## src/rtl/mmio_uart_v2_if.sv

```systemverilog
`default_nettype none
// ============================================================================
// Module      : mmio_uart_v2_if
// Description : CPU data-memory bus bundle between the address decoder and
//               the mmio_uart_v2 peripheral block.
// Revision    : 1.0 - initial release
// ============================================================================
interface mmio_uart_v2_if;
  logic        en;
  logic [3:0]  we;
  logic [13:0] addr;
  logic [31:0] din;
  logic [31:0] dout;

  modport master (output en, we, addr, din, input dout);
  modport slave  (input en, we, addr, din, output dout);
endinterface
`default_nettype wire

```

## src/rtl/mmio_uart_v2.sv

```systemverilog
`default_nettype none
// ============================================================================
// Module      : uart / mmio_uart_v2
// Description : 8N1 UART core plus the memory-mapped wrapper with TX/RX FIFOs,
//               sticky RX overflow, control register, cycle/instr counters.
// Revision    : 1.0 - initial release
// ============================================================================
module uart #(
  parameter int CPU_CLOCK_FREQ = 50_000_000,
  parameter int BAUD_RATE      = 115_200
) (
  input  wire        clk,
  input  wire        rst,
  input  wire  [7:0] data_in_i,
  input  wire        data_in_valid_i,
  output logic       data_in_ready_o,
  output logic [7:0] data_out_o,
  output logic       data_out_valid_o,
  input  wire        data_out_ready_i,
  input  wire        serial_in_i,
  output logic       serial_out_o
);
  localparam int          c_CPB     = CPU_CLOCK_FREQ / BAUD_RATE;
  localparam logic [15:0] c_CPB_M1  = 16'(c_CPB - 1);
  localparam logic [15:0] c_HALF_M1 = 16'(c_CPB / 2 - 1);

  typedef enum logic [1:0] {RX_IDLE, RX_START, RX_DATA, RX_STOP} rx_state_t;

  logic [9:0]  tx_shift_q;
  logic [3:0]  tx_bits_q;
  logic [15:0] tx_cnt_q;
  logic [1:0]  rx_sync_q;
  rx_state_t   rx_state_q, rx_state_d;
  logic [15:0] rx_cnt_q, rx_cnt_d;
  logic [2:0]  rx_bit_q, rx_bit_d;
  logic [7:0]  rx_shift_q, rx_shift_d;
  logic        rx_valid_q, rx_valid_d;
  logic        w_rx;

  assign data_in_ready_o  = (tx_bits_q == 4'd0);
  assign serial_out_o     = tx_shift_q[0];
  assign data_out_o       = rx_shift_q;
  assign data_out_valid_o = rx_valid_q;
  assign w_rx             = rx_sync_q[1];

  // Transmitter: load a start/data/stop frame and shift it out LSB first.
  always_ff @(posedge clk) begin
    if (rst) begin
      tx_shift_q <= 10'h3FF;
      tx_bits_q  <= 4'd0;
      tx_cnt_q   <= 16'd0;
    end else if (tx_bits_q == 4'd0) begin
      if (data_in_valid_i) begin
        tx_shift_q <= {1'b1, data_in_i, 1'b0};
        tx_bits_q  <= 4'd10;
        tx_cnt_q   <= 16'd0;
      end
    end else if (tx_cnt_q == c_CPB_M1) begin
      tx_cnt_q   <= 16'd0;
      tx_shift_q <= {1'b1, tx_shift_q[9:1]};
      tx_bits_q  <= tx_bits_q - 4'd1;
    end else begin
      tx_cnt_q <= tx_cnt_q + 16'd1;
    end
  end

  // Receiver state register and input synchroniser (line idles high).
  always_ff @(posedge clk) begin
    if (rst) begin
      rx_sync_q  <= 2'b11;
      rx_state_q <= RX_IDLE;
      rx_cnt_q   <= 16'd0;
      rx_bit_q   <= 3'd0;
      rx_shift_q <= 8'd0;
      rx_valid_q <= 1'b0;
    end else begin
      rx_sync_q  <= {rx_sync_q[0], serial_in_i};
      rx_state_q <= rx_state_d;
      rx_cnt_q   <= rx_cnt_d;
      rx_bit_q   <= rx_bit_d;
      rx_shift_q <= rx_shift_d;
      rx_valid_q <= rx_valid_d;
    end
  end

  // Receiver next state: find mid start bit, then sample each bit mid-cell.
  always_comb begin
    rx_state_d = rx_state_q;
    rx_cnt_d   = rx_cnt_q + 16'd1;
    rx_bit_d   = rx_bit_q;
    rx_shift_d = rx_shift_q;
    rx_valid_d = rx_valid_q & ~data_out_ready_i;
    case (rx_state_q)
      RX_IDLE: begin
        rx_cnt_d = 16'd0;
        if (!w_rx) rx_state_d = RX_START;
      end
      RX_START: if (rx_cnt_q == c_HALF_M1) begin
        rx_cnt_d   = 16'd0;
        rx_bit_d   = 3'd0;
        rx_state_d = w_rx ? RX_IDLE : RX_DATA;
      end
      RX_DATA: if (rx_cnt_q == c_CPB_M1) begin
        rx_cnt_d   = 16'd0;
        rx_shift_d = {w_rx, rx_shift_q[7:1]};
        rx_bit_d   = rx_bit_q + 3'd1;
        if (rx_bit_q == 3'd7) rx_state_d = RX_STOP;
      end
      RX_STOP: if (rx_cnt_q == c_CPB_M1) begin
        rx_cnt_d   = 16'd0;
        rx_state_d = RX_IDLE;
        if (w_rx) rx_valid_d = 1'b1;
      end
      default: rx_state_d = RX_IDLE;
    endcase
  end
endmodule

module mmio_uart_v2 #(
  parameter int CPU_CLOCK_FREQ = 50_000_000,
  parameter int BAUD_RATE      = 115_200,
  parameter int RX_DEPTH       = 32,
  parameter int TX_DEPTH       = 16
) (
  input  wire               clk,
  input  wire               reset,
  mmio_uart_v2_if.slave     bus,
  input  wire               instruction_complete_i,
  input  wire               serial_in_i,
  output logic              serial_out_o
);
  localparam int                 c_RX_PW      = $clog2(RX_DEPTH);
  localparam int                 c_TX_PW      = $clog2(TX_DEPTH);
  localparam logic [c_RX_PW:0]   c_RX_FULL    = RX_DEPTH[c_RX_PW:0];
  localparam logic [c_TX_PW:0]   c_TX_FULL    = TX_DEPTH[c_TX_PW:0];
  localparam logic [c_RX_PW-1:0] c_RX_PTR_ONE = c_RX_PW'(1);
  localparam logic [c_TX_PW-1:0] c_TX_PTR_ONE = c_TX_PW'(1);
  localparam logic [c_RX_PW:0]   c_RX_CNT_ONE = (c_RX_PW + 1)'(1);
  localparam logic [c_TX_PW:0]   c_TX_CNT_ONE = (c_TX_PW + 1)'(1);

  logic [7:0]         rx_mem_q [RX_DEPTH];
  logic [7:0]         tx_mem_q [TX_DEPTH];
  logic [c_RX_PW-1:0] rx_wr_q, rx_rd_q;
  logic [c_TX_PW-1:0] tx_wr_q, tx_rd_q;
  logic [c_RX_PW:0]   rx_count_q;
  logic [c_TX_PW:0]   tx_count_q;
  logic               rx_ovf_q;
  logic [1:0]         ctrl_q;
  logic [31:0]        cyc_q, instr_q;

  logic [7:0] w_addr, w_u_dout;
  logic       w_rd, w_wr, w_u_valid, w_u_ready, w_u_serial_in, w_u_serial_out;
  logic       w_rx_empty, w_rx_full, w_tx_empty, w_tx_full;
  logic       w_rx_pop, w_rx_push, w_rx_drop, w_tx_pop, w_tx_push;
  logic       w_cnt_clr, w_ovf_clr, w_unused;

  assign w_addr     = bus.addr[7:0];
  assign w_rd       = bus.en & (bus.we == 4'd0);
  assign w_wr       = bus.en & (bus.we != 4'd0);
  assign w_rx_empty = (rx_count_q == '0);
  assign w_rx_full  = (rx_count_q == c_RX_FULL);
  assign w_tx_empty = (tx_count_q == '0);
  assign w_tx_full  = (tx_count_q == c_TX_FULL);
  // A full RX FIFO still accepts a byte when the same cycle pops one.
  assign w_rx_pop   = w_rd & (w_addr == 8'h04) & ~w_rx_empty;
  assign w_rx_push  = w_u_valid & (~w_rx_full | w_rx_pop);
  assign w_rx_drop  = w_u_valid & w_rx_full & ~w_rx_pop;
  assign w_tx_pop   = ~w_tx_empty & w_u_ready;
  assign w_tx_push  = w_wr & bus.we[0] & (w_addr == 8'h08) & (~w_tx_full | w_tx_pop);
  assign w_cnt_clr  = w_wr & (w_addr == 8'h18);
  assign w_ovf_clr  = w_wr & bus.we[0] & (w_addr == 8'h1C) & bus.din[2];
  assign w_u_serial_in = ctrl_q[1] ? w_u_serial_out : serial_in_i;
  assign serial_out_o  = w_u_serial_out;
  assign w_unused      = ^{bus.addr[13:8], bus.din[31:8]};

  uart #(.CPU_CLOCK_FREQ(CPU_CLOCK_FREQ), .BAUD_RATE(BAUD_RATE)) u_uart (
    .clk              (clk),
    .rst              (~reset),
    .data_in_i        (tx_mem_q[tx_rd_q]),
    .data_in_valid_i  (~w_tx_empty),
    .data_in_ready_o  (w_u_ready),
    .data_out_o       (w_u_dout),
    .data_out_valid_o (w_u_valid),
    .data_out_ready_i (1'b1),
    .serial_in_i      (w_u_serial_in),
    .serial_out_o     (w_u_serial_out)
  );

  // FIFO storage: written on accepted pushes only, contents need no reset.
  always_ff @(posedge clk) begin
    if (w_rx_push) rx_mem_q[rx_wr_q] <= w_u_dout;
    if (w_tx_push) tx_mem_q[tx_wr_q] <= bus.din[7:0];
  end

  // FIFO pointers/counts, overflow flag, control and counters.
  always_ff @(posedge clk) begin
    if (!reset) begin
      rx_wr_q <= '0; rx_rd_q <= '0; rx_count_q <= '0;
      tx_wr_q <= '0; tx_rd_q <= '0; tx_count_q <= '0;
      rx_ovf_q <= 1'b0;
      ctrl_q   <= 2'b00;
      cyc_q    <= 32'd0;
      instr_q  <= 32'd0;
    end else begin
      if (w_rx_push) rx_wr_q <= rx_wr_q + c_RX_PTR_ONE;
      if (w_rx_pop)  rx_rd_q <= rx_rd_q + c_RX_PTR_ONE;
      case ({w_rx_push, w_rx_pop})
        2'b10:   rx_count_q <= rx_count_q + c_RX_CNT_ONE;
        2'b01:   rx_count_q <= rx_count_q - c_RX_CNT_ONE;
        default: ;
      endcase
      if (w_tx_push) tx_wr_q <= tx_wr_q + c_TX_PTR_ONE;
      if (w_tx_pop)  tx_rd_q <= tx_rd_q + c_TX_PTR_ONE;
      case ({w_tx_push, w_tx_pop})
        2'b10:   tx_count_q <= tx_count_q + c_TX_CNT_ONE;
        2'b01:   tx_count_q <= tx_count_q - c_TX_CNT_ONE;
        default: ;
      endcase
      // Set outranks clear when both happen in one cycle.
      if (w_rx_drop)      rx_ovf_q <= 1'b1;
      else if (w_ovf_clr) rx_ovf_q <= 1'b0;
      if (w_wr & bus.we[0] & (w_addr == 8'h0C)) ctrl_q <= bus.din[1:0];
      if (w_cnt_clr) begin
        cyc_q   <= 32'd0;
        instr_q <= 32'd0;
      end else if (!ctrl_q[0]) begin
        cyc_q   <= cyc_q + 32'd1;
        instr_q <= instr_q + {31'd0, instruction_complete_i};
      end
    end
  end

  // Combinational register read mux; zero when deselected or unmapped.
  always_comb begin
    bus.dout = 32'd0;
    if (bus.en) begin
      case (w_addr)
        8'h00: bus.dout = {8'd0, 8'(tx_count_q), 8'(rx_count_q), 4'd0,
                           w_tx_empty & w_u_ready, rx_ovf_q, ~w_rx_empty, ~w_tx_full};
        8'h04: bus.dout = {24'd0, w_rx_empty ? 8'd0 : rx_mem_q[rx_rd_q]};
        8'h0C: bus.dout = {30'd0, ctrl_q};
        8'h10: bus.dout = cyc_q;
        8'h14: bus.dout = instr_q;
        default: bus.dout = 32'd0;
      endcase
    end
  end
endmodule
`default_nettype wire

```

## src/flat_wrapper.sv

```systemverilog
// flat-port wrapper written by rule: the top's interface ports become plain ports
module mmio_uart_v2_flat 
#(
  parameter int CPU_CLOCK_FREQ = 50_000_000,
  parameter int BAUD_RATE      = 115_200,
  parameter int RX_DEPTH       = 32,
  parameter int TX_DEPTH       = 16
)
  (clk, reset, instruction_complete_i, serial_in_i, serial_out_o, bus_en, bus_we, bus_addr, bus_din, bus_dout);
  mmio_uart_v2_if bus_i ();
  input  wire clk;
  input  wire reset;
  input  wire instruction_complete_i;
  input  wire serial_in_i;
  output logic serial_out_o;
  input wire logic [$bits(bus_i.en)-1:0] bus_en;
  input wire logic [$bits(bus_i.we)-1:0] bus_we;
  input wire logic [$bits(bus_i.addr)-1:0] bus_addr;
  input wire logic [$bits(bus_i.din)-1:0] bus_din;
  output wire logic [$bits(bus_i.dout)-1:0] bus_dout;
  assign bus_i.en = bus_en;
  assign bus_i.we = bus_we;
  assign bus_i.addr = bus_addr;
  assign bus_i.din = bus_din;
  assign bus_dout = bus_i.dout;
  mmio_uart_v2 #(.CPU_CLOCK_FREQ(CPU_CLOCK_FREQ), .BAUD_RATE(BAUD_RATE), .RX_DEPTH(RX_DEPTH), .TX_DEPTH(TX_DEPTH)) u_core (.clk(clk), .reset(reset), .bus(bus_i), .instruction_complete_i(instruction_complete_i), .serial_in_i(serial_in_i), .serial_out_o(serial_out_o));
endmodule
```

## config.mk

```make
export PLATFORM = asap7
export DESIGN_NAME = mmio_uart_v2_flat
export DESIGN_NICKNAME = d
export VERILOG_FILES = /design/src/rtl/mmio_uart_v2_if.sv /design/src/rtl/mmio_uart_v2.sv /design/src/flat_wrapper.sv
export SDC_FILE = /design/constraint.sdc
export NUM_CORES = 1
export LEC_CHECK = 0
export BUFFER_PORTS_ARGS = -buffer_cell BUFx2_ASAP7_75t_R
export CORE_MARGIN = 2
export CORE_UTILIZATION = 40
export CORNER = BC
export CTS_CLUSTER_DIAMETER = 40
export DETAILED_ROUTE_END_ITERATION = 8
export PLACE_DENSITY_LB_ADDON = 0.05
export SYNTH_ARGS = -nofsm -noshare
export SYNTH_HDL_FRONTEND = slang
export SYNTH_SLANG_ARGS = --single-unit
```

## constraint.sdc

```tcl
# times in ps, capacitances in fF
create_clock -name clk -period 300 [get_ports clk]
set_input_delay 0 -clock clk [delete_from_list [all_inputs] [get_ports clk]]
set_output_delay 0 -clock clk [all_outputs]
set_load 5 [all_outputs]
```

## asap7_excerpts/config.mk

```make
# Excerpt of asap7/config.mk
# The design's config.mk overrides what is set with ?=.
export DONT_USE_CELLS          = *x1p*_ASAP7* *xp*_ASAP7*
export DONT_USE_CELLS          += SDF* ICG*
export IO_PLACER_H             ?= M4
export IO_PLACER_V             ?= M5
export MIN_ROUTING_LAYER       ?= M2
export MIN_CLK_ROUTING_LAYER   ?= M4
export MAX_ROUTING_LAYER       ?= M7
```

## asap7_excerpts/tech.lef

```lef
# Excerpt of asap7/lef/asap7_tech_1x_201209.lef
LAYER M2
  TYPE ROUTING ;
  DIRECTION HORIZONTAL ;
  WIDTH 0.018 ;
  PITCH 0.045 0.036 ;
END M2
LAYER M3
  TYPE ROUTING ;
  DIRECTION VERTICAL ;
  PITCH 0.036 ;
  WIDTH 0.018 ;
END M3
LAYER M4
  TYPE ROUTING ;
  DIRECTION HORIZONTAL ;
  PITCH 0.048 ;
  WIDTH 0.024 ;
END M4
LAYER M5
  TYPE ROUTING ;
  DIRECTION VERTICAL ;
  PITCH 0.048 ;
  WIDTH 0.024 ;
END M5
LAYER M6
  TYPE ROUTING ;
  DIRECTION HORIZONTAL ;
  PITCH 0.064 ;
  WIDTH 0.032 ;
END M6
LAYER M7
  TYPE ROUTING ;
  DIRECTION VERTICAL ;
  PITCH 0.064 ;
  WIDTH 0.032 ;
  TYPE ROUTING ;
  DIRECTION VERTICAL ;
END M7
# Excerpt of asap7/lef/asap7sc7p5t_28_R_1x_220121a.lef
SITE asap7sc7p5t
  CLASS CORE ;
  SIZE 0.054 BY 0.270 ;
END asap7sc7p5t
```

## asap7_excerpts/setRC.tcl

```tcl
# Excerpt of asap7/setRC.tcl
# Resistance in kohm and capacitance in fF, per um of wire. Final timing uses extracted values instead.
set_layer_rc -layer M2 -resistance 4.62311E-02 -capacitance 1.84542E-01
set_layer_rc -layer M3 -resistance 3.63251E-02 -capacitance 1.53955E-01
set_layer_rc -layer M4 -resistance 2.03083E-02 -capacitance 1.89434E-01
set_layer_rc -layer M5 -resistance 1.93005E-02 -capacitance 1.71593E-01
set_layer_rc -layer M6 -resistance 1.18619E-02 -capacitance 1.76146E-01
set_layer_rc -layer M7 -resistance 1.25311E-02 -capacitance 1.47030E-01
set_wire_rc -signal -resistance 3.23151E-02 -capacitance 1.73323E-01
set_wire_rc -clock -resistance 5.13971E-02 -capacitance 1.44549E-01
```

## asap7_excerpts/cells.lib

```liberty
/* Parts of the Liberty data used for synthesis and timing (excerpt, values as in the source). It
   holds, for a selection of cell families, the type with the most total area after synthesis of the
   first run. It also covers part of the worst setup path after synthesis of the first run. Some of
   that path's arcs have their delay table, in full. All files have the units and conditions of the
   first. Everything else is left out. */
/* asap7/lib/NLDM/asap7sc7p5t_AO_RVT_FF_nldm_211120.lib.gz */
library (asap7sc7p5t_AO_RVT_FF_nldm_211120) {
  delay_model : table_lookup;
  capacitive_load_unit (1,ff);
  leakage_power_unit : "1pW";
  time_unit : "1ps";
  voltage_unit : "1V";
  nom_temperature : 0;
  nom_voltage : 0.77;
  operating_conditions (PVT_0P77V_0C) {
    process : 1;
    temperature : 0;
    voltage : 0.77;
  }
  cell (AOI21x1_ASAP7_75t_R) {
    area : 0.11664;
    leakage_power () {
      value : 80.7926;
    }
    pin (Y) {
      direction : output;
      function : "(!A1 * !B) + (!A2 * !B)";
    }
    pin (A1) {
      direction : input;
      capacitance : 1.23979;
      rise_capacitance : 1.22328;
      fall_capacitance : 1.23979;
    }
    pin (A2) {
      direction : input;
      capacitance : 1.08977;
      rise_capacitance : 1.08884;
      fall_capacitance : 1.08977;
    }
    pin (B) {
      direction : input;
      capacitance : 1.24162;
      rise_capacitance : 1.24162;
      fall_capacitance : 1.23913;
    }
  }
}
/* asap7/lib/NLDM/asap7sc7p5t_INVBUF_RVT_FF_nldm_220122.lib.gz */
library (asap7sc7p5t_INVBUF_RVT_FF_nldm_211120) {
  lu_table_template (delay_template_7x7_x1) {
    variable_1 : input_net_transition;
    variable_2 : total_output_net_capacitance;
  }
  cell (BUFx2_ASAP7_75t_R) {
    area : 0.0729;
    pin (Y) {
      direction : output;
      function : "A";
      timing () {
        related_pin : "A";
        timing_sense : positive_unate;
        timing_type : combinational;
        cell_rise (delay_template_7x7_x1) {
          index_1 ("5, 10, 20, 40, 80, 160, 320");
          index_2 ("1.44, 2.88, 5.76, 11.52, 23.04, 46.08, 92.16");
          values ( \
            "12.833, 15.1458, 19.2469, 27.0069, 42.2618, 72.6543, 133.354", \
            "14.375, 16.6819, 20.7855, 28.5441, 43.7948, 74.1835, 134.892", \
            "17.1077, 19.4002, 23.4934, 31.2509, 46.5124, 76.8973, 137.61", \
            "20.8177, 23.184, 27.2907, 35.1222, 50.3904, 80.7705, 141.482", \
            "25.6039, 28.1015, 32.3042, 40.0777, 55.4388, 85.8452, 146.558", \
            "31.6728, 34.398, 38.8072, 46.5747, 61.8341, 92.0182, 152.527", \
            "38.4882, 41.6179, 46.4592, 54.3858, 69.8277, 100.137, 160.306" \
          );
        }
      }
    }
    pin (A) {
      direction : input;
      capacitance : 0.577042;
      rise_capacitance : 0.577042;
      fall_capacitance : 0.576706;
    }
  }
}
/* asap7/lib/NLDM/asap7sc7p5t_OA_RVT_FF_nldm_211120.lib.gz */
library (asap7sc7p5t_OA_RVT_FF_nldm_211120) {
  cell (OA21x2_ASAP7_75t_R) {
    area : 0.10206;
    leakage_power () {
      value : 118.393;
    }
    pin (Y) {
      direction : output;
      function : "(A1 * B) + (A2 * B)";
    }
    pin (A1) {
      direction : input;
      capacitance : 0.618357;
      rise_capacitance : 0.61012;
      fall_capacitance : 0.618357;
    }
    pin (A2) {
      direction : input;
      capacitance : 0.64849;
      rise_capacitance : 0.64849;
      fall_capacitance : 0.648421;
    }
    pin (B) {
      direction : input;
      capacitance : 0.636321;
      rise_capacitance : 0.636321;
      fall_capacitance : 0.629252;
    }
  }
}
/* asap7/lib/NLDM/asap7sc7p5t_SIMPLE_RVT_FF_nldm_211120.lib.gz */
library (asap7sc7p5t_SIMPLE_RVT_FF_nldm_250407) {
  cell (AND2x2_ASAP7_75t_R) {
    area : 0.08748;
    cell_leakage_power : 91.3895;
    leakage_power () {
      value : 91.3895;
    }
    pin (Y) {
      direction : output;
      function : "(A * B)";
    }
    pin (A) {
      direction : input;
      capacitance : 0.565527;
      rise_capacitance : 0.565527;
      fall_capacitance : 0.554236;
    }
    pin (B) {
      direction : input;
      capacitance : 0.577011;
      rise_capacitance : 0.576139;
      fall_capacitance : 0.577011;
    }
  }
  cell (NAND2x1_ASAP7_75t_R) {
    area : 0.08748;
    cell_leakage_power : 73.0228;
    leakage_power () {
      value : 73.0228;
    }
    pin (Y) {
      direction : output;
      function : "(!A) + (!B)";
    }
    pin (A) {
      direction : input;
      capacitance : 1.07898;
      rise_capacitance : 1.07898;
      fall_capacitance : 1.04531;
    }
    pin (B) {
      direction : input;
      capacitance : 1.08055;
      rise_capacitance : 1.07894;
      fall_capacitance : 1.08055;
    }
  }
}
/* asap7/lib/NLDM/asap7sc7p5t_SEQ_RVT_FF_nldm_220123.lib */
library (asap7sc7p5t_SEQ_RVT_FF_nldm_220123) {
  lu_table_template (delay_template_7x7) {
    variable_1 : input_net_transition;
    variable_2 : total_output_net_capacitance;
  }
  cell (DFFHQNx1_ASAP7_75t_R) {
    area : 0.2916;
    leakage_power () {
      value : 150.698;
    }
    pin (QN) {
      direction : output;
      function : "IQN";
      timing () {
        related_pin : "CLK";
        timing_sense : non_unate;
        timing_type : rising_edge;
        cell_rise (delay_template_7x7) {
          index_1 ("5, 10, 20, 40, 80, 160, 320");
          index_2 ("0.72, 1.44, 2.88, 5.76, 11.52, 23.04, 46.08");
          values ( \
            "33.7549, 37.0862, 42.5329, 51.6495, 67.6078, 98.0141, 158.312", \
            "35.3278, 38.6193, 44.0722, 53.2093, 69.1807, 99.5755, 159.863", \
            "37.8917, 41.225, 46.6707, 55.7888, 71.7458, 102.15, 162.447", \
            "41.5975, 44.9369, 50.3807, 59.4977, 75.4545, 105.863, 166.15", \
            "46.4214, 49.7606, 55.2055, 64.3239, 80.2705, 110.691, 170.977", \
            "52.6827, 56.0193, 61.4665, 70.5944, 86.5556, 116.977, 177.287", \
            "60.1412, 63.481, 68.9239, 78.0464, 94.0076, 124.42, 184.711" \
          );
        }
      }
    }
    pin (CLK) {
      direction : input;
      capacitance : 0.52201;
      rise_capacitance : 0.517449;
      fall_capacitance : 0.52201;
    }
    pin (D) {
      direction : input;
      capacitance : 0.62135;
      rise_capacitance : 0.62135;
      fall_capacitance : 0.619256;
    }
    ff (IQN,IQNN) {
      clocked_on : "CLK";
      next_state : "!D";
    }
  }
}
```

* Yosys cells after proc, flatten, opt, wreduce, memory -nomap -nowiden
Memories as Yosys holds them, arrays and structs flattened. A register that Yosys moved wholly into a read port is not among the register bits.
Index checks and enable logic that the tools add are counted.
Widths: inputs -> output; s select.
** Word-level totals
- Register bits after elaboration :: 158
- Latch bits :: 0
- Bits in writable memories :: 384
- Memory bits (read-only) :: 0
- Input bits :: 55
- Output and inout port bits :: 33
- Logic and storage cells :: 143
- Memories kept :: 2
** Cells by class
- $add $sub $neg :: 14
- Multipliers :: 0
- Div/mod/pow operators :: 0
- Magnitude comparators :: 0
- Eq/ne operators :: 26
- Shift-type cells :: 0
- Mux-type cells :: 39
- Bitwise operators :: 24
- Reductions and logical operators :: 19
** Memories
- u_core.rx_mem_q :: depth 32, width 8, read ports 1, clocked after Yosys merged registers in 1, write ports 1, RTL line mmio_uart_v2.sv:141 : logic [7:0] rx_mem_q [RX_DEPTH];
- u_core.tx_mem_q :: depth 16, width 8, read ports 1, clocked after Yosys merged registers in 1, write ports 1, RTL line mmio_uart_v2.sv:142 : logic [7:0] tx_mem_q [TX_DEPTH];
** Operators by type and width (number)
- $pmux 32 s5 :: 1
- $mux 16 :: 5
- $pmux 16 s3 :: 1
- $add 16x1->16 const B :: 2
- $add 32x1->32 :: 1
- $add 32x1->32 const B :: 1
- $eq 16x9->1 const B :: 2
- $eq 8x5->1 const B :: 4
- $mux 32 :: 1
- $mux 10 :: 3
- $mux 4 :: 5
- $and 1x1->1 :: 16
- $eq 16x8->1 const B :: 1
- $eq 8x4->1 const B :: 2
- $add 5x1->5 const B :: 3
- $mux 2 :: 6
- $ne 2x2->1 const B :: 6
- $pmux 6 s2 :: 1
- $mux 5 :: 2
- $pmux 5 s2 :: 1
- $reduce_bool 2->1 :: 5
- $add 4x1->4 const B :: 2
- $eq 2x2->1 const B :: 4
- $eq 8x3->1 const B :: 1
- other kinds (26) :: 46

* Logic depth before layout (Yosys ltp)
Gate-level depths: netlist of the first run.
- Depth in word-level cells :: 8
- Depth in mapped cells :: 12
- Gate-level depth less buffers :: 11

* Cells and area by module
From an unflattened synthesis of the first run, not the netlist that was laid out.
** Unflattened totals
- Cell total of the unflattened synthesis :: 2995
- Area, all modules :: 392.217 µm²
** By module, submodules not included
- mmio_uart_v2 :: times used 1, cells an instance 2655, area each 348.739 µm², seq. area each 142.592 µm²
- uart :: times used 1, cells an instance 340, area each 43.478 µm², seq. area each 17.788 µm²

* Worst setup path after synthesis of the first run
OpenSTA, ideal clock, no wires.
- Path type :: reg-to-reg
- From :: register u_core.tx_count_q[2]
- To :: register u_core.tx_count_q[4]
- Library setup time :: 15.0 ps
- Data arrival time :: 264.7 ps
- Data required time :: 285.0 ps
- Setup slack :: 20.3 ps
- Stages on the path, launching flop included :: 10
- Path buffers :: 1
- Clock period less this slack :: 279.7 ps
- Path through :: DFFHQNx1 -> BUFx2 -> AND5x1 -> NOR3x1 -> AND2x2 -> FAx1 -> AND5x1 -> OA22x2 -> XNOR2x2 -> AND2x2
** On the way
- Cells in the longest elaborated chain, start to end :: 7
- Elaborated cells between the ends (all ways) :: 13
- Classes of those cells :: 2 x add/sub; 3 x eq/ne; 1 x mux; 5 x bitwise; 2 x reduce/logical
** Ends and longest elaborated chain
- start: declaration :: RTL line mmio_uart_v2.sv:146 : logic [c_TX_PW:0] tx_count_q;
- start signal: assignment :: RTL line mmio_uart_v2.sv:215 : 2'b10: tx_count_q <= tx_count_q + c_TX_CNT_ONE;
- start signal: assignment :: RTL line mmio_uart_v2.sv:216 : 2'b01: tx_count_q <= tx_count_q - c_TX_CNT_ONE;
- $logic_not 5->1 :: RTL line mmio_uart_v2.sv:162 : assign w_tx_empty = (tx_count_q == '0);
- $not 1->1 :: RTL line mmio_uart_v2.sv:168 : assign w_tx_pop = ~w_tx_empty & w_u_ready;
- $and 1x1->1 :: RTL line mmio_uart_v2.sv:168
- $or 1x1->1 :: RTL line mmio_uart_v2.sv:169 : assign w_tx_push = w_wr & bus.we[0] & (w_addr == 8'h08) & (~w_tx_full | w_tx_pop);
- $and 1x1->1 :: RTL line mmio_uart_v2.sv:169
- $eq 2x1->1 or $eq 2x2->1 (tied branches) :: RTL line mmio_uart_v2.sv:214 : case ({w_tx_push, w_tx_pop})
- $pmux 5 s2 or $reduce_bool 2->1 (tied branches)
Several ways; a longest one is shown, not always the timed one.
A chain may end at the register's enable or synchronous reset.

* Cells and area after synthesis of the first run, for the excerpt's cell types
** Instances and area
- DFFHQNx1 :: number 550, area 160.380 µm²
- AND2x2 :: number 401, area 35.079 µm²
- NAND2x1 :: number 352, area 30.793 µm²
- AOI21x1 :: number 219, area 25.544 µm²
- OA21x2 :: number 223, area 22.759 µm²
- BUFx2 :: number 176, area 12.830 µm²
- other types (32) :: number 1042, area 103.868 µm²
- total :: number 2963, area 391.254 µm²

* Cell delays on the worst setup path before layout of the first run
OpenSTA, ideal clock, no wires.
** Start of the path
- Path type :: reg-to-reg
- Launch clock arrival :: 0.0 ps
** Arc by arc
- DFFHQNx1 :: timing arc CLK->QN, transitions rise->rise, input transition 0.0 ps, fanout 1, load capacitance 0.58 fF, cell delay 31.5 ps
- BUFx2 :: timing arc A->Y, transitions rise->rise, input transition 11.7 ps, fanout 9, load capacitance 6.56 fF, cell delay 22.3 ps
- AND5x1 :: timing arc B->Y, transitions rise->rise, input transition 22.3 ps, fanout 4, load capacitance 3.59 fF, cell delay 37.9 ps
- NOR3x1 :: timing arc C->Y, transitions rise->fall, input transition 29.0 ps, fanout 9, load capacitance 7.62 fF, cell delay 33.8 ps
- AND2x2 :: timing arc A->Y, transitions fall->fall, input transition 48.4 ps, fanout 5, load capacitance 4.37 fF, cell delay 31.1 ps
- FAx1 :: timing arc CI->CON, transitions fall->rise, input transition 15.3 ps, fanout 3, load capacitance 2.23 fF, cell delay 24.6 ps
- AND5x1 :: timing arc C->Y, transitions rise->rise, input transition 41.3 ps, fanout 1, load capacitance 0.62 fF, cell delay 33.2 ps
- OA22x2 :: timing arc B2->Y, transitions rise->rise, input transition 12.4 ps, fanout 1, load capacitance 1.01 fF, cell delay 17.0 ps
- XNOR2x2 :: timing arc B->Y, transitions rise->rise, input transition 7.7 ps, fanout 1, load capacitance 0.58 fF, cell delay 19.7 ps
- AND2x2 :: timing arc B->Y, transitions rise->rise, input transition 6.7 ps, fanout 1, load capacitance 0.62 fF, cell delay 13.6 ps
** At the end point
- Data arrival time :: 264.7 ps
- Data required time :: 285.0 ps
- Setup slack :: 20.3 ps

==> flow_summary.json, run 1 <==
{
  "outcome": "finished, violations left",
  "failed_checks": "setup timing",
  "syn-num-nets": 3020,
  "crit_cells": 10,
  "coreArea_sq_um": 969.1,
  "worst_slack_ps": -26.24,
  "finalWirelength_mm": 9.249,
  "grt_pass1_wl_mm": 13.75,
  "synthCells": 2963,
  "fp.dieW_microns": 35.28,
  "vias": 26410,
  "cts_htree_levels": 1,
  "io_buffers": 57,
  "cts_tree": "done",
  "grt_max_degree": 65,
  "clkLatencyLatePin_ps": 79,
  "fin_nets": 3075,
  "rsz0062_at_grt": "true",
  "maxCapViolCount": 0,
  "syn2layout_area_growth_pct": 7.025,
  "r2r_slack_ps": 35,
  "viasPerCell": 7.933,
  "path_buf_inv": 5,
  "cts_sinks": 550,
  "ff2ff_path_depth": 11,
  "dieArea_sq_um": 1244,
  "grt_pass1_vias": 23770,
  "path_max_fanout": 10,
  "slowest_stage": "DFFHQNx3",
  "crit_required_ps": 300,
  "hold_class": "input pin to flip-flop",
  "drcViolationCount": 0,
  "synth.avg_cell_area_sq_um": 0.1320,
  "max_clock_freq_ghz": 3.065,
  "finalHoldViolCount": 0,
  "finClkSkew_ps": 8.598,
  "die_h_microns": 35.28,
  "cellPowerDensity_nw_per_um2": 14750,
  "clkSlewWorstSetupHoldPaths_ps": 15,
  "ys_ff_latch": 550,
  "setup_viol": 8,
  "initial_core_util_pct": 40.37,
  "dp_hpwl_mm": 6.257,
  "pin_count": 88,
  "period_share_pct": 108.7,
  "total_power_mw": 6.176,
  "ys_types": 38,
  "drt-pass1-iter-count": 6,
  "fp-row-count": 115,
  "irDropWorstVdd_mv": 9.091,
  "antennaDiodeCount": 0,
  "cts_root_buf": "BUFx8",
  "r2r-start": "u_core.rx_count_q[4]",
  "cts.path.max_buffers": 3,
  "yosys_warnings": 1,
  "finalCriticalPeriod_ps": 326.2,
  "fillers": 4757,
  "final_max_slew_viol_count": 0,
  "syn_area_sq_um": 391.3,
  "max_slew_margin_pct": 53.29,
  "worst_ep_arrival_time_ps": 326,
  "wl_per_cell_microns": 2.778,
  "worst_slew_pin_slew_ps": 149.5,
  "place.gp.congestion": 0.5975,
  "globalRouteOverflowTotal": 0,
  "drt_iter0_markers": 598,
  "path_delay_family": "compound AO/OA/AOI/OAI gates",
  "layout-drive-gt1-share_pct": 37.75,
  "start_kind": "flip-flop",
  "path_cells": "BUFx12f > INVx11 > BUFx6f > BUFx12f > AO21x1 > AOI22x1 > AO33x2 > OA21x2 > OA21x2 > BUFx6f",
  "ant_nets": 0,
  "grt.total_usage_pct": 8.645,
  "crit_type": "flip-flop to output pin",
  "crit_end": "bus_dout[3]",
  "yosysSeqAreaShare_pct": 40.99,
  "slowest_delay_ps": 55,
  "endpoint_kind": "output pin",
  "post-place-ws_ps": 29.30,
  "reg2reg_to": "u_core.rx_count_q[4]",
  "power.leakage_nw": 313.9,
  "numCtsBuffers": 31,
  "fin_worst_hold_slack_ps": 4.163
}
sequential cells by signal, indices dropped and copies added, names as in the netlist, 3 cells and up, named ones only:
register	flops
u_core.cyc_q	32
u_core.instr_q	32
u_core.rx_count_q	6
u_core.rx_mem_q	256
u_core.rx_rd_q	5
u_core.rx_wr_q	5
u_core.tx_count_q	5
u_core.tx_mem_q	128
u_core.tx_rd_q	4
u_core.tx_wr_q	4
u_core.u_uart.data_out_o	8
u_core.u_uart.rx_bit_q	3
u_core.u_uart.rx_cnt_q	16
u_core.u_uart.tx_bits_q	4
u_core.u_uart.tx_cnt_q	16
u_core.u_uart.tx_shift_q	9
cell usage after synthesis:
master / number / share of area (%)
DFFHQNx1: 550 / 41
BUFx2: 176 / 3.3
AOI22x1: 20 / 0.75
AND5x1: 8 / 0.24
NAND3x1: 1 / 0.041
AND2x2: 401 / 9.0
OA211x2: 100 / 3.0
XNOR2x2: 15 / 0.61
OA222x2: 1 / 0.045
AO32x1: 10 / 0.30
NAND2x1: 352 / 7.9
AND2x4: 1 / 0.037
OA33x2: 8 / 0.30
OR2x2: 43 / 0.96
AO21x1: 149 / 3.3
OA22x2: 16 / 0.60
INVx1: 145 / 1.6
BUFx4f: 3 / 0.089
OAI22x1: 19 / 0.71
OR5x1: 20 / 0.60
OAI21x1: 28 / 0.83
NOR3x1: 3 / 0.12
FAx1: 2 / 0.10
OR4x1: 51 / 1.3
AOI21x1: 219 / 6.5
NOR2x1: 51 / 1.1
AOI211x1: 6 / 0.27
AO33x2: 6 / 0.22
OA21x2: 223 / 5.8
BUFx6f: 11 / 0.41
BUFx12f: 9 / 0.60
AND3x1: 108 / 2.4
AOI221x1: 7 / 0.37
BUFx3: 13 / 0.29
AND4x1: 21 / 0.55
XOR2x2: 32 / 1.3
OR3x1: 103 / 2.3
AO22x1: 32 / 1.1
cell type report:
class                      count  area [sq um]  area share, %
sequential                   550         160.4          38.31
tap                          288         8.398          2.006
multi-input combinational   2056         207.0          49.43
clock buffer                  50         13.78          3.290
inverter                     145         6.488          1.549
timing repair buffer         234         22.21          5.303
clock inverter                 6        0.4666         0.1114
cell usage in the layout (no fill, tap or decap), drive strengths merged:
cell type,count
AO33,6
OAI21,28
XNOR2,15
AND5,8
NOR2,51
OR5,20
NAND2,352
FA,2
AND4,21
OR4,51
AND2,402
AOI211,6
OAI22,19
AO21,149
AOI221,7
AOI21,219
NAND3,1
OA33,8
OA21,223
OA222,1
OR2,43
XOR2,32
OR3,103
AO32,10
NOR3,3
DFFHQN,550
OA211,100
INV,151
AOI22,20
OA22,16
BUF,284
AO22,32
AND3,108
stage by stage:
step / utilization (%) / instances / setup TNS [ps] / area [sq um]
after floorplan: - / 2963 / 0 / 391.3
after global placement: 40.59 / 3176 / 0 / 393.4
after detailed placement: 40.59 / 3176 / 0 / 393.4
after CTS: 43.17 / 3327 / -199.9 / 418.4
after global routing: 43.21 / 3329 / -286.5 / 418.7
final: 43.21 / 3329 / -196.9 / 418.7
tightest hold or removal path, cell delays in order:
cell	delay (ps)
BUFx2	10
BUFx2	12
BUFx2	13
INVx1	22
OR5x1	26
INVx1	6
metal layers:
metal | wire, microns | global-route usage (%) | vias to the layer above
M1 | - | - | 10220
M2 | 4045 | 21.55 | 15020
M3 | 4470 | 17.76 | 1045
M4 | 525 | 1.294 | 124
M5 | 208 | 1.210 | 0
M6 | 0 | 0 | 0
M7 | 0 | 0 | -
worst min path at each step:
stage | from | end | cells after the start | slack, ps
floorplan | bus_din[6] | u_core.tx_mem_q[15][6] | 1 | 6
global placement | u_core.u_uart.rx_sync_q[0] | u_core.u_uart.rx_sync_q[1] | 1 | 31
detailed placement | u_core.u_uart.rx_sync_q[0] | u_core.u_uart.rx_sync_q[1] | 1 | 32
CTS | bus_addr[4] | u_core.rx_ovf_q | 8 | 0.05
global route | bus_din[2] | u_core.tx_mem_q[13][2] | 6 | 3
finish | reset | u_core.u_uart.data_out_valid_o | 6 | 4
power breakdown:
group          internal [mW]  switching, mW  leakage (nW)
registers               2.84         0.0552          76.4
clock network           1.31           1.02          14.0
logic                  0.437          0.507           224
kinds of logic after synthesis:
logic type	after synthesis	share of synthesized area [%]
AND/OR/NAND/NOR	1163	26.57
AO/OA/AOI/OAI	844	24.11
flip-flops	550	40.99
buffers and inverters	357	6.294
XOR/XNOR	47	1.927
adder cells (fa/ha/maj)	2	0.1043
repair_timing:
item,4_1_cts,5_1_grt
hold endpoints to repair,247,0
pin swaps,14,3
gates cloned,9,2
resized for setup,76,5
endpoints found under the setup margin,8,8
hold buffers,79,0
setup buffers,7,0
Note: power is estimated with default switching activity, not from simulation.
==> inputs of run 2 (changes only) <==
Settings changed: PLACE_DENSITY from default to 0.65, PLACE_DENSITY_LB_ADDON 0.05 to default.
==> run 2 against run 1 <==
Compared with the run above: the run still ends with setup timing unresolved; count of clock-buffer cells in the layout fell by 4; worst setup slack gained 0.71 ps; sequential power is essentially flat; combinational power down 4.4%; hold slack better by 2.9 ps; fmax grew 0.22%; cell count shrank 0.33%; global-route usage shrank 0.87 points; cell area down 0.91%; die area stayed put; clock skew rose by 2.4 ps; sequential share of layout area rose by 0.36 points; critical path type unchanged; critical endpoint is now bus_dout[1]; highest routed layer unchanged.
==> flow_summary.json, run 2 (synthesized netlist as in run 1, its figures left out) <==
{
  "outcome": "finished, violations left",
  "failed_checks": "setup timing",
  "cts_root_buf": "BUFx8",
  "clkLatencyLatePin_ps": 80,
  "worst_slack_ps": -25.53,
  "cts.path.max_buffers": 3,
  "hold_class": "input pin to flip-flop",
  "drt_iter0_markers": 650,
  "placed_area_sq_um": 392.6,
  "post-place-ws_ps": 27.47,
  "finClkSkew_ps": 11.00,
  "crit_type": "flip-flop to output pin",
  "path_cells": "BUFx12f > INVx8 > BUFx12f > NAND2x2 > OA211x2 > OR4x1 > OA211x2 > AO32x1 > BUFx3",
  "dp.cells": 3170,
  "rsz0062_at_grt": "true",
  "syn2layout_area_growth_pct": 6.052,
  "top_regs": "u_core.rx_mem_q x256, u_core.tx_mem_q x128",
  "setup_viol": 8,
  "drcViolationCount": 0,
  "start_kind": "flip-flop",
  "fp-row-count": 115,
  "power.leakage_nw": 308.5,
  "slowest_delay_ps": 54,
  "irDropWorstVdd_mv": 7.456,
  "layout-drive-gt1-share_pct": 37.46,
  "numCtsBuffers": 29,
  "max_clock_freq_ghz": 3.072,
  "grt_pass1_vias": 24140,
  "multi_input_area_sq_um": 206.9,
  "final_common_cell": "DFFHQNx1",
  "regArea_sq_um": 160.5,
  "viasPerCell": 7.923,
  "finalCriticalPeriod_ps": 325.5,
  "fillers": 4548,
  "globalRouteOverflowTotal": 0,
  "cts_sinks": 550,
  "final_area_sq_um": 414.9,
  "cellPowerDensity_nw_per_um2": 14050,
  "period_share_pct": 108.5,
  "setup_tns_ps": -187.9,
  "finalHoldViolCount": 0,
  "die_h_microns": 35.28,
  "total_power_mw": 5.829,
  "dp_hpwl_mm": 5.637,
  "layout.cells.non_filler": 3318,
  "vias": 26290,
  "top_register": "u_core.rx_mem_q",
  "path_max_fanout": 8,
  "mostFrequentLayoutCells": "DFFHQNx1 (546), AND2x2 (393), NAND2x1 (351), OA21x2 (223), AOI21x1 (219)",
  "grt_max_degree": 65,
  "clkSlewWorstSetupHoldPaths_ps": 15,
  "initial_core_util_pct": 40.37,
  "crit_required_ps": 300,
  "cts_htree_levels": 1,
  "fin_util_pct": 42.81,
  "grt.total_usage_pct": 7.778,
  "fin_nets": 3068,
  "place.gp.congestion": 0.5778,
  "grt_pass1_wl_mm": 12.79,
  "pin_count": 88,
  "worst_slew_pin_slew_ps": 145.6,
  "dieArea_sq_um": 1244,
  "drt-pass1-iter-count": 4,
  "worst_ep_arrival_time_ps": 326,
  "coreArea_sq_um": 969.1,
  "finalWirelength_mm": 8.344,
  "io_buffers": 57,
  "fin_worst_hold_slack_ps": 7.021,
  "antennaDiodeCount": 0,
  "max_slew_margin_pct": 54.51,
  "slowest_stage": "DFFHQNx3",
  "wl_per_cell_microns": 2.515,
  "endpoint_kind": "output pin",
  "maxCapViolCount": 0,
  "final_max_slew_viol_count": 0,
  "largest_reg_flops": 256,
  "cts_tree": "done",
  "ant_nets": 0,
  "fp.dieW_microns": 35.28
}
[run 2: final timing paths]
path | startpoint | to | slack (ps) | depth (start not counted)
setup reg to reg | u_core.tx_count_q[2] | u_core.tx_mem_q[0][0] | 14 | 7
hold / removal | bus_addr[6] | u_core.ctrl_q[0] | 7 | 6
setup / recovery | flip-flop | bus_dout[1] | -26 | 9
hold reg to reg | u_core.u_uart.rx_sync_q[0] | u_core.u_uart.rx_sync_q[1] | 33 | 1
[run 2: timing repair]
action | in CTS | in global routing
hold endpoints to repair | 243 | 1
pin swaps | 10 | 10
setup buffers | 7 | 4
gates cloned | 7 | 1
resized for setup | 54 | 13
endpoints found under the setup margin | 8 | 8
hold buffers | 78 | 1
[run 2: cell type report]
| cell class | count | area share, % |
|---|---|---|
| multi-input combinational | 2056 | 49.86 |
| sequential | 550 | 38.67 |
| timing repair buffer | 229 | 5.060 |
| clock buffer | 46 | 2.674 |
| tap | 288 | 2.024 |
| inverter | 145 | 1.553 |
| clock inverter | 4 | 0.1616 |
[run 2: worst max-delay path: cells and delay by family (launching register included)]
| kind | cells | cell delay (ps) |
|---|---|---|
| AOI/OAI and AO/OA | 3 | 82 |
| buffers and inverters | 4 | 63 |
| DFF | 1 | 54 |
| and+or+nand+nor | 2 | 33 |
[run 2: routing by layer]
layer / wire length (microns) / global-route usage (%) / part of all wire, % / vias up
M1: - / - / - / 10200
M2: 3347 / 18.88 / 40 / 14720
M3: 4220 / 16.63 / 51 / 1265
M4: 636 / 1.150 / 7.6 / 107
M5: 139 / 0.7778 / 1.7 / 0
M6: 0 / 0 / 0 / 0
M7: 0 / 0 / 0 / -
[run 2: where the power goes]
part / internal [mW] / leakage, nW / switching (mW) / total [mW]
sequential: 2.84 / 76.4 / 0.0676 / 2.91
clock: 1.04 / 11.2 / 0.982 / 2.02
combinational: 0.420 / 221 / 0.482 / 0.902
==> inputs of run 3 (changes only) <==
Settings changed: PLACE_DENSITY 0.65 to 0.66.
==> run 3 against run 2 <==
Compared with the run above: the run still ends with setup timing unresolved; cell area up 0.16%; sequential cell count unchanged; clock skew down 0.48 ps; largest cell class unchanged; first-iteration DRC count down 17%; critical endpoint is now bus_dout[3]; clock power up 3%; worst setup slack better by 2.4 ps; register-to-register slack better by 6 ps; critical path type unchanged.
==> flow_summary.json, run 3 (synthesized netlist as in run 1, its figures left out) <==
{
  "outcome": "finished, violations left",
  "failed_checks": "setup timing",
  "fillers": 4664,
  "finClkSkew_ps": 10.51,
  "layout-drive-gt1-share_pct": 37.60,
  "grt_max_degree": 59,
  "dieArea_sq_um": 1244,
  "path_delay_family": "compound AO/OA/AOI/OAI gates",
  "fp-row-count": 115,
  "fp.dieW_microns": 35.28,
  "crit_required_ps": 300,
  "regArea_sq_um": 160.4,
  "vias": 26010,
  "finalWirelength_mm": 8.186,
  "finalHoldViolCount": 0,
  "path_max_fanout": 27,
  "rsz0062_at_grt": "true",
  "cts_tree": "done",
  "drt-pass1-iter-count": 6,
  "mostFrequentLayoutCells": "DFFHQNx1 (547), AND2x2 (395), NAND2x1 (351), OA21x2 (223), AOI21x1 (219)",
  "syn2layout_area_growth_pct": 6.219,
  "cellPowerDensity_nw_per_um2": 14130,
  "r2r_slack_ps": 20,
  "slowest_stage": "DFFHQNx3",
  "largest_reg_flops": 256,
  "total_power_mw": 5.873,
  "clkLatencyLatePin_ps": 79,
  "globalRouteOverflowTotal": 0,
  "dp_hpwl_mm": 5.349,
  "endpoint_kind": "output pin",
  "power.leakage_nw": 311.3,
  "cts.path.max_buffers": 3,
  "m3_usage_pct": 15.41,
  "io_buffers": 57,
  "setup_tns_ps": -159.9,
  "grtUsagem2_pct": 19.47,
  "fin_worst_hold_slack_ps": 4.650,
  "crit_top_cell": "OA21x2",
  "irDropWorstVdd_mv": 6.784,
  "worst_ep_arrival_time_ps": 323,
  "final_max_slew_viol_count": 0,
  "wl_per_cell_microns": 2.468,
  "clkSlewWorstSetupHoldPaths_ps": 15,
  "drcViolationCount": 0,
  "place.gp.congestion": 0.6148,
  "crit_type": "flip-flop to output pin",
  "initial_core_util_pct": 40.37,
  "antennaDiodeCount": 0,
  "fin_nets": 3066,
  "max_clock_freq_ghz": 3.095,
  "period_share_pct": 107.7,
  "start_kind": "flip-flop",
  "hold_class": "input pin to flip-flop",
  "pin_count": 88,
  "worst_slack_ps": -23.11,
  "setup_viol": 8,
  "grt_pass1_vias": 22940,
  "slowest_delay_ps": 52,
  "worst_slew_pin_slew_ps": 136.9,
  "max_slew_margin_pct": 57.20,
  "cts_root_buf": "BUFx8",
  "grt.total_usage_pct": 7.622,
  "path_buf_inv": 3,
  "viasPerCell": 7.843,
  "top_regs": "u_core.rx_mem_q x256, u_core.tx_mem_q x128",
  "drt_iter0_markers": 542,
  "cts_htree_levels": 1,
  "coreArea_sq_um": 969.1,
  "finalCriticalPeriod_ps": 323.1,
  "grt_pass1_wl_mm": 12.47,
  "ant_nets": 0,
  "fin_util_pct": 42.88,
  "top_register": "u_core.rx_mem_q",
  "numCtsBuffers": 28,
  "grtUsagem4_pct": 0.9184,
  "die_h_microns": 35.28,
  "multi_input_area_sq_um": 206.9,
  "busiest_layer": "M2",
  "cts_sinks": 550,
  "path_cells": "BUFx3 > BUFx10 > NAND2x1 > OA211x2 > OR3x1 > AO33x2 > OA21x2 > OA21x2 > BUFx2",
  "final_common_cell": "DFFHQNx1",
  "maxCapViolCount": 0
}
## run 3: changes by cell type in the layout (fill, tap and decap cells not counted), sizes merged
cell	before	now
INV	148	147
BUF	275	276
CKINVDC	1	0
## run 3: worst register-to-register path, stage delays in order, from the launching register on
cell	delay (ps)
DFFHQNx1	54
AND4x1	23
OA211x2	31
OR2x2	35
OR4x1	71
NAND2x1	26
OA21x2	18
BUFx2	13
## run 3: power breakdown
group | internal [mW] | switching, mW | total (mW)
sequential | 2.84 | 0.0571 | 2.90
combinational | 0.417 | 0.483 | 0.901
clock | 1.10 | 0.972 | 2.08
total | 4.36 | 1.51 | 5.87
## run 3: metal layers
| metal | wire (microns) | up-vias |
|---|---|---|
| M1 | - | 10200 |
| M2 | 3523 | 14640 |
| M3 | 3972 | 1053 |
| M4 | 513 | 121 |
| M5 | 177 | 0 |
| M6 | 0 | 0 |
| M7 | 0 | - |
## run 3: timing repair
item	CTS	global route
hold endpoints to repair	246	0
endpoints found under the setup margin	8	8
gates cloned	9	2
pin swaps	6	5
setup buffers	7	3
hold buffers	80	0
resized for setup	42	11
## run 3: through the flow
stage               std cells  setup WS, ps  instance area (sq um)
floorplan                2963         20.26                  391.3
finish                   3317        -23.11                  415.6
detailed placement       3166         26.79                  392.5
CTS                      3312        -22.07                  414.7
global placement         3166         27.25                  392.5
global route             3317        -30.29                  415.6
## run 3: worst paths after layout
| path | start | depth (start not counted) | end |
|---|---|---|---|
| worst max-delay path | flip-flop | 9 | bus_dout[3] |
| worst min-delay path | bus_din[7] | 6 | u_core.tx_mem_q[12][7] |
| worst max register to register | u_core.tx_count_q[0] | 7 | u_core.tx_mem_q[2][5] |
| worst min register to register | u_core.u_uart.rx_sync_q[0] | 1 | u_core.u_uart.rx_sync_q[1] |
## run 3: layout make-up
class                      instances  share of cell area (%)
tap                              288                   2.021
sequential                       550                   38.61
multi-input combinational       2056                   49.78
clock buffer                      48                   2.859
timing repair buffer             228                   5.157
inverter                         145                   1.540
clock inverter                     2                 0.03508
